==> src/rtl/fft32_addr_ctrl_if.sv <==
// Connection bundle between the FFT address sequencer and the butterfly/memory side.
// The master modport belongs to the sequencer; the slave modport belongs to its consumer.
interface fft32_addr_ctrl_if;
  logic       start;
  logic       bf_ready;
  logic       rd_valid;
  logic [4:0] rd_addr_a;
  logic [4:0] rd_addr_b;
  logic [3:0] tw_addr;
  logic       wr_en;
  logic [4:0] wr_addr_a;
  logic [4:0] wr_addr_b;
  logic [2:0] stage;
  logic       busy;
  logic       done;

  modport master (
    input  start, bf_ready,
    output rd_valid, rd_addr_a, rd_addr_b, tw_addr,
    output wr_en, wr_addr_a, wr_addr_b, stage, busy, done
  );

  modport slave (
    output start, bf_ready,
    input  rd_valid, rd_addr_a, rd_addr_b, tw_addr,
    input  wr_en, wr_addr_a, wr_addr_b, stage, busy, done
  );
endinterface

==> src/rtl/fft32_addr_ctrl.sv <==
// Address sequencer for a 32-point radix-2 DIT FFT: 5 stages x 16 butterflies.
// Read addresses are replayed as write-back addresses BFLY_LAT cycles later.
//
// state | meaning
// IDLE  | waiting for start, all outputs quiet
// ISSUE | issuing one butterfly per cycle while bf_ready is high
// DRAIN | all reads of the stage issued, waiting for the last write-back
// DONE  | one-cycle completion pulse, then back to IDLE
module fft32_addr_ctrl #(
  parameter int BFLY_LAT = 4
) (
  input logic                clk,
  input logic                rst,
  fft32_addr_ctrl_if.master  bus
);

  typedef enum logic [1:0] {IDLE, ISSUE, DRAIN, DONE} state_t;

  state_t state, state_nxt;

  logic [3:0]          bcnt;
  logic [2:0]          stage_q;
  logic [4:0]          inflight;
  logic [BFLY_LAT:0]   v_pipe;
  logic [4:0]          a_pipe [0:BFLY_LAT];
  logic [4:0]          b_pipe [0:BFLY_LAT];
  logic [3:0]          tw_q;
  logic                done_q;
  logic                busy_q;

  logic                issue;
  logic                drain_exit;
  logic [4:0]          h, p, g, a_calc, b_calc;
  logic [3:0]          tw_calc;
  logic                rd_valid_d, done_d, busy_d;
  logic [4:0]          a_d, b_d;
  logic [3:0]          tw_d;

  assign issue = (state == ISSUE) && bus.bf_ready;
  // v_pipe[BFLY_LAT-1] becomes wr_en on the next edge; with one read left in flight that is the last write.
  assign drain_exit = (state == DRAIN) && (inflight == 5'd1) && v_pipe[BFLY_LAT-1];

  always_ff @(posedge clk or negedge rst) begin
    if (!rst) state <= IDLE;
    else      state <= state_nxt;
  end

  always_comb begin
    state_nxt = state;
    case (state)
      IDLE:  if (bus.start) state_nxt = ISSUE;
      ISSUE: if (bus.bf_ready && bcnt == 4'd15) state_nxt = DRAIN;
      DRAIN: if (drain_exit) state_nxt = (stage_q == 3'd4) ? DONE : ISSUE;
      DONE:  state_nxt = IDLE;
      default: state_nxt = IDLE;
    endcase
  end

  always_comb begin
    h       = 5'd1 << stage_q;
    p       = {1'b0, bcnt} & (h - 5'd1);
    g       = {1'b0, bcnt} >> stage_q;
    a_calc  = (g << (stage_q + 3'd1)) | p;
    b_calc  = a_calc + h;
    tw_calc = p[3:0] << (3'd4 - stage_q);
  end

  always_comb begin
    rd_valid_d = issue;
    a_d        = a_pipe[0];
    b_d        = b_pipe[0];
    tw_d       = tw_q;
    if (issue) begin
      a_d  = a_calc;
      b_d  = b_calc;
      tw_d = tw_calc;
    end
    done_d = (state == DONE);
    // Keep busy through the done cycle so it falls together with done.
    busy_d = (state_nxt != IDLE) || done_d;
  end

  always_ff @(posedge clk or negedge rst) begin
    if (!rst) begin
      v_pipe <= '0;
      tw_q   <= '0;
      done_q <= 1'b0;
      busy_q <= 1'b0;
      for (int k = 0; k <= BFLY_LAT; k++) begin
        a_pipe[k] <= '0;
        b_pipe[k] <= '0;
      end
    end else begin
      v_pipe <= {v_pipe[BFLY_LAT-1:0], rd_valid_d};
      for (int k = BFLY_LAT; k >= 1; k--) begin
        a_pipe[k] <= a_pipe[k-1];
        b_pipe[k] <= b_pipe[k-1];
      end
      a_pipe[0] <= a_d;
      b_pipe[0] <= b_d;
      tw_q      <= tw_d;
      done_q    <= done_d;
      busy_q    <= busy_d;
    end
  end

  always_ff @(posedge clk or negedge rst) begin
    if (!rst) begin
      bcnt     <= '0;
      stage_q  <= '0;
      inflight <= '0;
    end else begin
      inflight <= inflight + {4'b0, issue} - {4'b0, v_pipe[BFLY_LAT-1]};
      case (state)
        IDLE: if (bus.start) begin
          bcnt    <= '0;
          stage_q <= '0;
        end
        ISSUE: if (bus.bf_ready) bcnt <= bcnt + 4'd1;
        DRAIN: if (drain_exit && stage_q != 3'd4) begin
          stage_q <= stage_q + 3'd1;
          bcnt    <= '0;
        end
        DONE: stage_q <= '0;
        default: ;
      endcase
    end
  end

  assign bus.rd_valid  = v_pipe[0];
  assign bus.rd_addr_a = a_pipe[0];
  assign bus.rd_addr_b = b_pipe[0];
  assign bus.tw_addr   = tw_q;
  assign bus.wr_en     = v_pipe[BFLY_LAT];
  assign bus.wr_addr_a = a_pipe[BFLY_LAT];
  assign bus.wr_addr_b = b_pipe[BFLY_LAT];
  assign bus.stage     = stage_q;
  assign bus.busy      = busy_q;
  assign bus.done      = done_q;

endmodule

==> src/flat_wrapper.sv <==
// flat-port wrapper written by rule: the top's interface ports become plain ports
module fft32_addr_ctrl_flat 
#(
  parameter int BFLY_LAT = 4
)
  (clk, rst, bus_start, bus_bf_ready, bus_rd_valid, bus_rd_addr_a, bus_rd_addr_b, bus_tw_addr, bus_wr_en, bus_wr_addr_a, bus_wr_addr_b, bus_stage, bus_busy, bus_done);
  fft32_addr_ctrl_if bus_i ();
  input logic clk;
  input logic rst;
  input wire logic [$bits(bus_i.start)-1:0] bus_start;
  input wire logic [$bits(bus_i.bf_ready)-1:0] bus_bf_ready;
  output wire logic [$bits(bus_i.rd_valid)-1:0] bus_rd_valid;
  output wire logic [$bits(bus_i.rd_addr_a)-1:0] bus_rd_addr_a;
  output wire logic [$bits(bus_i.rd_addr_b)-1:0] bus_rd_addr_b;
  output wire logic [$bits(bus_i.tw_addr)-1:0] bus_tw_addr;
  output wire logic [$bits(bus_i.wr_en)-1:0] bus_wr_en;
  output wire logic [$bits(bus_i.wr_addr_a)-1:0] bus_wr_addr_a;
  output wire logic [$bits(bus_i.wr_addr_b)-1:0] bus_wr_addr_b;
  output wire logic [$bits(bus_i.stage)-1:0] bus_stage;
  output wire logic [$bits(bus_i.busy)-1:0] bus_busy;
  output wire logic [$bits(bus_i.done)-1:0] bus_done;
  assign bus_i.start = bus_start;
  assign bus_i.bf_ready = bus_bf_ready;
  assign bus_rd_valid = bus_i.rd_valid;
  assign bus_rd_addr_a = bus_i.rd_addr_a;
  assign bus_rd_addr_b = bus_i.rd_addr_b;
  assign bus_tw_addr = bus_i.tw_addr;
  assign bus_wr_en = bus_i.wr_en;
  assign bus_wr_addr_a = bus_i.wr_addr_a;
  assign bus_wr_addr_b = bus_i.wr_addr_b;
  assign bus_stage = bus_i.stage;
  assign bus_busy = bus_i.busy;
  assign bus_done = bus_i.done;
  fft32_addr_ctrl #(.BFLY_LAT(BFLY_LAT)) u_core (.clk(clk), .rst(rst), .bus(bus_i));
endmodule
==> config.mk <==
export PLATFORM = asap7
export DESIGN_NAME = fft32_addr_ctrl_flat
export DESIGN_NICKNAME = d
export VERILOG_FILES = /design/src/rtl/fft32_addr_ctrl_if.sv /design/src/rtl/fft32_addr_ctrl.sv /design/src/flat_wrapper.sv
export SDC_FILE = /design/constraint.sdc
export NUM_CORES = 1
export LEC_CHECK = 0
export ABC_AREA = 1
export CORE_MARGIN = 1.5
export CORE_UTILIZATION = 55
export CORNER = WC
export DETAILED_ROUTE_END_ITERATION = 10
export DONT_BUFFER_PORTS = 1
export HOLD_SLACK_MARGIN = 10.0
export PLACE_DENSITY = 0.7
export SETUP_SLACK_MARGIN = 40.0
export SKIP_LAST_GASP = 1
export SLEW_MARGIN = 10
export SYNTH_ARGS = -nofsm -noshare
export SYNTH_HDL_FRONTEND = slang
export SYNTH_SLANG_ARGS = --single-unit
==> constraint.sdc <==
# times in ps, capacitances in fF
create_clock -name clk -period 1374 [get_ports clk]
set_clock_uncertainty 5 [all_clocks]
set_input_delay 68.7 -clock clk [delete_from_list [all_inputs] [get_ports clk]]
set_output_delay 68.7 -clock clk [all_outputs]
set_load 1 [all_outputs]
# ---- Yosys cells after proc, flatten, opt, wreduce, memory -nomap -nowiden
# Cells that the tools add are included.
dict set report op_classes {
  mux 12
  eq_ne 10
  n_addsub 7
  n_reduce_logical 12
  n_bitwise 2
  shifts 4
}
# cell n
set ops {}
lappend ops {{4-bit 2-to-1 mux} 3}
lappend ops {{4-bit one-hot mux with 3 select lines} 1}
lappend ops {{3-bit one-hot mux with 3 select lines} 1}
lappend ops {{2-bit 2-to-1 mux} 4}
lappend ops {{2-bit one-hot mux with 4 select lines} 1}
lappend ops {{3-bit 2-to-1 mux} 2}
lappend ops {{2-bit != test, second input constant} 3}
lappend ops {{3-bit nonzero test} 2}
lappend ops {{5-bit by 1-bit adder with 5-bit output} 1}
lappend ops {{5-bit adder} 1}
lappend ops {{4-bit by 5-bit AND with 5-bit output} 1}
lappend ops {{5-bit by 1-bit == test with 1-bit output, second input constant} 1}
lappend ops {{1-bit logical AND} 5}
lappend ops {{5-bit bitwise OR} 1}
lappend ops {{1-bit by 3-bit << shifter with 5-bit output, first input constant} 1}
lappend ops {{5-bit by 3-bit << shifter with 5-bit output} 1}
lappend ops {{4-bit by 3-bit right shift with 5-bit output} 1}
lappend ops {{5-bit by 1-bit subtractor with 5-bit output} 1}
lappend ops {{5-bit by 1-bit subtractor with 5-bit output, second input constant} 1}
lappend ops {{4-bit by 1-bit adder with 4-bit output, second input constant} 1}
lappend ops {{2-bit == test, second input constant} 2}
lappend ops {{4-bit == test, second input constant} 1}
lappend ops {{4-bit AND reduction} 1}
lappend ops {{4-bit by 3-bit << shifter with 4-bit output} 1}
lappend ops {{9 further kinds} 9}
dict set report totals {
  reg_bits 75
  output_inout_bits 31
}

# ---- Logic depth before layout (Yosys ltp)
dict set report logic_depth {
  depth_word 7
  ltp_mapped 9
  ltp_nobuf 9
}

# ---- Worst setup path before layout
# No wires, ideal clock.
dict set report synth_path {
  path_kind {register to register}
  from {register u_core.state[1]}
  to {register u_core.inflight[2]}
  required_time_ps 1334.7
  slack_ps 893.2
  stages_incl_launch_ff 9
  arrival_time_ps 441.5
  period_less_slack_ps 480.8
  cell_sequence {DFFASRHQNx1 INVx3 NOR2x2 NAND2x2 INVx2 NAND2x1 FAx1 XOR2x2 XOR2x2}
}
dict set report synth_via {
  elab_chain_len 4
}
# item line
set synth_lines {}
lappend synth_lines {{from (decl)} fft32_addr_ctrl.sv:19} ;# state_t state, state_nxt;
lappend synth_lines {{from (signal assigned)} fft32_addr_ctrl.sv:45} ;# else state <= state_nxt;
lappend synth_lines {{2-bit by 1-bit == test with 1-bit output} fft32_addr_ctrl.sv:39} ;# assign issue = (state == ISSUE) && bus.bf_ready;
lappend synth_lines {{1-bit logical AND} fft32_addr_ctrl.sv:39}
lappend synth_lines {{via u_core.issue} fft32_addr_ctrl.sv:31} ;# logic issue;
lappend synth_lines {{5-bit by 1-bit adder with 5-bit output} fft32_addr_ctrl.sv:113} ;# inflight <= inflight + {4'b0, issue} - {4'b0, v_pipe[BFLY_LAT-1]};
lappend synth_lines {{5-bit by 1-bit subtractor with 5-bit output} fft32_addr_ctrl.sv:113}
lappend synth_lines {{to (signal assigned)} fft32_addr_ctrl.sv:113}
lappend synth_lines {{to (decl)} fft32_addr_ctrl.sv:23} ;# logic [4:0] inflight;
# The timed path passes the listed nets, and every way through them passes these cells.
# A chain may end at the register's enable or synchronous reset.

# ---- Worst setup path in the final report
dict set report layout_path {
  from {register u_core.state[1]}
  to {register u_core.inflight[4]}
}
# Same word-level chain as after synthesis.

==> flow_summary_export.csv <==
group,metric,value,unit
floorplan,rows,35,
synthesis,synth.avg_cell_area,0.152,um2
final_layout,n_fill_cell,476,
synthesis,post_synth_instance_area,51.4,um2
sta,period_share,45.6,%
final_layout,layout.core_utilization,62.2,%
floorplan,width_of_the_chip,12.7,um
pwr,comb_power_share,37.6,%
routing,m2_wire_length,259,um
routing,wire_per_inst,1.55,um
clocking,ctsRootBufferMaster,"BUFx2_ASAP7_75t_R",
final_layout,antennaDiodeCount,0,
hold_path,min-delay-path-class,"in -> reg",
worst_setup_path,worstPathCellList,"INVx3 -> NOR2x2 -> NAND2x2 -> INVx2 -> NAND2x1 -> FAx1 -> OAI22x1 -> NAND2x1 -> XOR2x2",
grt,gr-total-overflow,0,
clocking,ctsLongestPathBuffers,2,
flow_run,timing.max_cap.violations,0,
synthesis,netlist-cell-type-count,34,
clocking,cts_num_sinks,75,
routing,first_pass_iters,3,
worst_setup_path,path_common_cell,"NAND2x1_ASAP7_75t_R",
worst_setup_path,worst_setup_path_end_kind,"flop",
placed_design,input_output_buffers,0,
synthesis,synth.yosys.seq_area_share,55.3,%
grt,first_global_vias,2579,
floorplan,placeableCoreArea,90.8,um2
pwr,totalPowerFinal,0.193,mW
routing,postRouteWirelength,736,um
worst_setup_path,reg2reg_depth,9,
routing,vias,2710,
sta,setup_total_negative_slack,0,ps
sta,drv_slew,0,
final_layout,final_layout_size_suffix_gt1_share,17.3,%
clocking,postCtsSetupBuffers,0,
synthesis,netlist.area_leader.share,55.3,%
sta,worst_slew_pin_slew,232,ps
status,result_of_the_run,"completed",
grt,first_pass_grt_wire_length,1.23,mm
clocking,tritoncts.num_buffers,9,
pwr,power_switching,0.0746,mW
synthesis,post-synth-top-area-cell,"DFFASRHQNx1_ASAP7_75t_R",
floorplan,initial_core_util,56.6,%
pwr,switching_share,38.6,%
placed_design,dp_slack,761,ps
worst_setup_path,setup.worst_path.start_class,"flop",
routing,wl_m4,77,um
sta,clock.fmax,1600,MHz
synthesis,yosys_warnings,1,
final_layout,layout.area.seq,28.4,um2
pwr,cell_internal_pwr,0.118,mW
sta,final.hold.worst_slack,13.8,ps
worst_setup_path,worst-endpoint-required,1441,ps
sta,timing.final.crit_period,626,ps
pwr,p_leak,448,nW
final_layout,final_cell_count_no_fill,475,
routing,drc_errors,0,
routing,vias_per_cell,5.71,
routing,drtIter0Drc,63,
worst_setup_path,slowest_delay,140,ps
placed_design,cell_area_placed,54.3,um2
final_layout,multi_input_comb_area,16.2,um2
clocking,clkTransAtPathRegs,67,ps
placed_design,place_hpwl,544,um
routing,drtAntennaViolNets,0,
clocking,cts-htree-levels,3,
worst_setup_path,critical-path-slowest-cell,"DFFASRHQNx1_ASAP7_75t_R",
floorplan,dieArea,161,um2
sta,rsz0062_at_grt,"no",
grt,pin_count_of_the_biggest_net_entering_global_routing,76,
pwr,share_clk_of_total_power,15.7,%
floorplan,chipHeight,12.7,um
clocking,tritoncts,"built",
synthesis,synth_async_sr_flop_share,100,%
final_layout,syn_to_final_growth,9.81,%
synthesis,synth_top_cells_by_area,"DFFASRHQNx1_ASAP7_75t_R (55%), INVx1_ASAP7_75t_R (7.2%), NAND2x1_ASAP7_75t_R (3.6%)",
sta,report.final.setup_viol,0,
pwr,pwr-share-seq,46.8,%
floorplan,top_level_ports,35,
routing,m3WireLength,379,um
sta,relSlewSlack,27.5,%
sta,final.setup.worst_slack,748,ps
final_layout,fin_area,56.5,um2
worst_setup_path,worstPathMaxFanout,23,
worst_setup_path,critPathKind,"reg -> reg",
clocking,worst_skew_pair.late_latency,100,ps
synthesis,instance_count_of_the_mapped_netlist,339,
placed_design,globalplace.congestion,0.511,
synthesis,ys.flop_type,"DFFASRHQNx1_ASAP7_75t_R",
hold_path,min_path_cells,3,
worst_setup_path,timing.critical_path.arrival,693,ps
pwr,ir_drop,1.02,mV
pwr,power_density_normalized_to_cell_area,3420,nW/um2
synthesis,netlist_top_cells_count,"INVx1_ASAP7_75t_R (85), DFFASRHQNx1_ASAP7_75t_R (75), BUFx2_ASAP7_75t_R (23)",
final_layout,design.final.nets,405,
placed_design,placed_cells_incl_taps,455,
synthesis,yosys.cell_count.top_type,"INVx1_ASAP7_75t_R",
synthesis,synth_seq_cells,75,
grt,grtUsageTotal,5.88,%
sta,final_hold_violation_count,0,
## power groups by stage
stage                     Sequential (mW)  Clock [mW]  Combinational [mW]
after global placement             0.0919           0              0.0712
after detailed placement           0.0922           0              0.0722
after floorplan                    0.0877           0              0.0758
final                              0.0904      0.0303              0.0727
after global routing               0.0919      0.0326              0.0775
after CTS                          0.0906      0.0307              0.0736
## worst max-delay path: cells and delay by family, from the launching register on
family,cells,cell delay (ps)
AO/OA/AOI/OAI,1,38
XOR/XNOR,1,49
adder cells (fa/ha/maj),1,52
buffers and inverters,2,113
flip-flops,1,140
AND/OR/NAND/NOR,4,198
## flip-flops by register name, summed over array words and instances, names as in the netlist
| signal | count |
|---|---|
| u_core.bus.rd_addr_a | 5 |
| u_core.bus.busy | 1 |
| u_core.b_pipe | 15 |
| u_core.bus.stage | 3 |
| u_core.a_pipe | 15 |
| u_core.bus.wr_addr_b | 5 |
| u_core.bus.done | 1 |
| u_core.bcnt | 4 |
| u_core.state | 2 |
| u_core.bus.wr_addr_a | 5 |
| u_core.inflight | 5 |
| u_core.v_pipe | 5 |
| u_core.bus.rd_addr_b | 5 |
| u_core.bus.tw_addr | 4 |
## layout make-up
type,count,area share [%]
Inverter,92,7.59
Tie cell,75,5.81
Tap cell,70,3.61
Clock inverter,6,1.55
Clock buffer,10,1.52
Sequential cell,75,50.3
Timing Repair Buffer,4,0.878
Multi-Input combinational cell,143,28.7
## placed cells by master (no fill, tap or decap)
cell type,netlist,final
NAND2x2_ASAP7_75t_R,8,8
INVx6_ASAP7_75t_R,0,2
AOI21x1_ASAP7_75t_R,12,12
NOR2x1_ASAP7_75t_R,21,21
AO21x1_ASAP7_75t_R,8,8
AND3x4_ASAP7_75t_R,1,1
INVx2_ASAP7_75t_R,4,4
BUFx8_ASAP7_75t_R,0,2
OAI21x1_ASAP7_75t_R,13,13
INVx8_ASAP7_75t_R,0,1
AOI22x1_ASAP7_75t_R,6,6
AO32x1_ASAP7_75t_R,2,2
AO22x1_ASAP7_75t_R,1,1
NAND2x1_ASAP7_75t_R,21,21
CKINVDCx5p33_ASAP7_75t_R,0,1
OR3x1_ASAP7_75t_R,2,2
OA21x2_ASAP7_75t_R,10,10
AND2x4_ASAP7_75t_R,1,1
INVx1_ASAP7_75t_R,85,85
OA211x2_ASAP7_75t_R,2,2
INVx3_ASAP7_75t_R,2,2
BUFx10_ASAP7_75t_R,0,1
NAND3x1_ASAP7_75t_R,5,5
AND2x2_ASAP7_75t_R,7,7
NOR2x2_ASAP7_75t_R,3,3
TIEHIx1_ASAP7_75t_R,1,75
INVx4_ASAP7_75t_R,0,2
NOR3x2_ASAP7_75t_R,1,1
FAx1_ASAP7_75t_R,1,1
XOR2x2_ASAP7_75t_R,6,6
AO22x2_ASAP7_75t_R,2,2
BUFx2_ASAP7_75t_R,23,11
INVx11_ASAP7_75t_R,1,1
XNOR2x2_ASAP7_75t_R,2,2
OAI22x1_ASAP7_75t_R,2,2
DFFASRHQNx1_ASAP7_75t_R,75,75
AND3x1_ASAP7_75t_R,6,6
## what timing repair did
action                                  in CTS  in global routing
hold endpoints to repair                    76                  0
hold buffers                                 4                  0
endpoints found under the setup margin       0                  0
## cell families (layout without fill, tap and decap cells)
family,Yosys count,in the layout,share of synthesized area (%)
compound gates,58,58,13.0
xor+xnor,8,8,2.49
fa+ha+maj,1,1,0.397
buf+inv,120,112,13.1
flops,75,75,55.3
other cells,1,75,0.0850
simple gates,76,76,15.6
## final timing paths
path / to / startpoint / slack [ps]
max: u_core.inflight[4] / u_core.state[1] / 748
min: u_core.bus.rd_addr_b[3] / bus_bf_ready / 14
max reg2reg: u_core.inflight[4] / u_core.state[1] / 748
min reg2reg: u_core.bus.wr_addr_b[0] / u_core.b_pipe[5] / 50
max in group asynchronous: u_core.a_pipe[15] / rst / 1281
min in group asynchronous: u_core.v_pipe[2] / rst / 29
## routing by layer
layer	vias to the layer above	share of wire, %	track usage, %
M6	0	0	0
M1	1034	-	-
M5	0	2.6	1.18
M4	24	10	2.93
M7	-	0	0
M2	1522	35	12.5
M3	130	51	12.1
No activity file was read; power rests on OpenSTA's default activity.
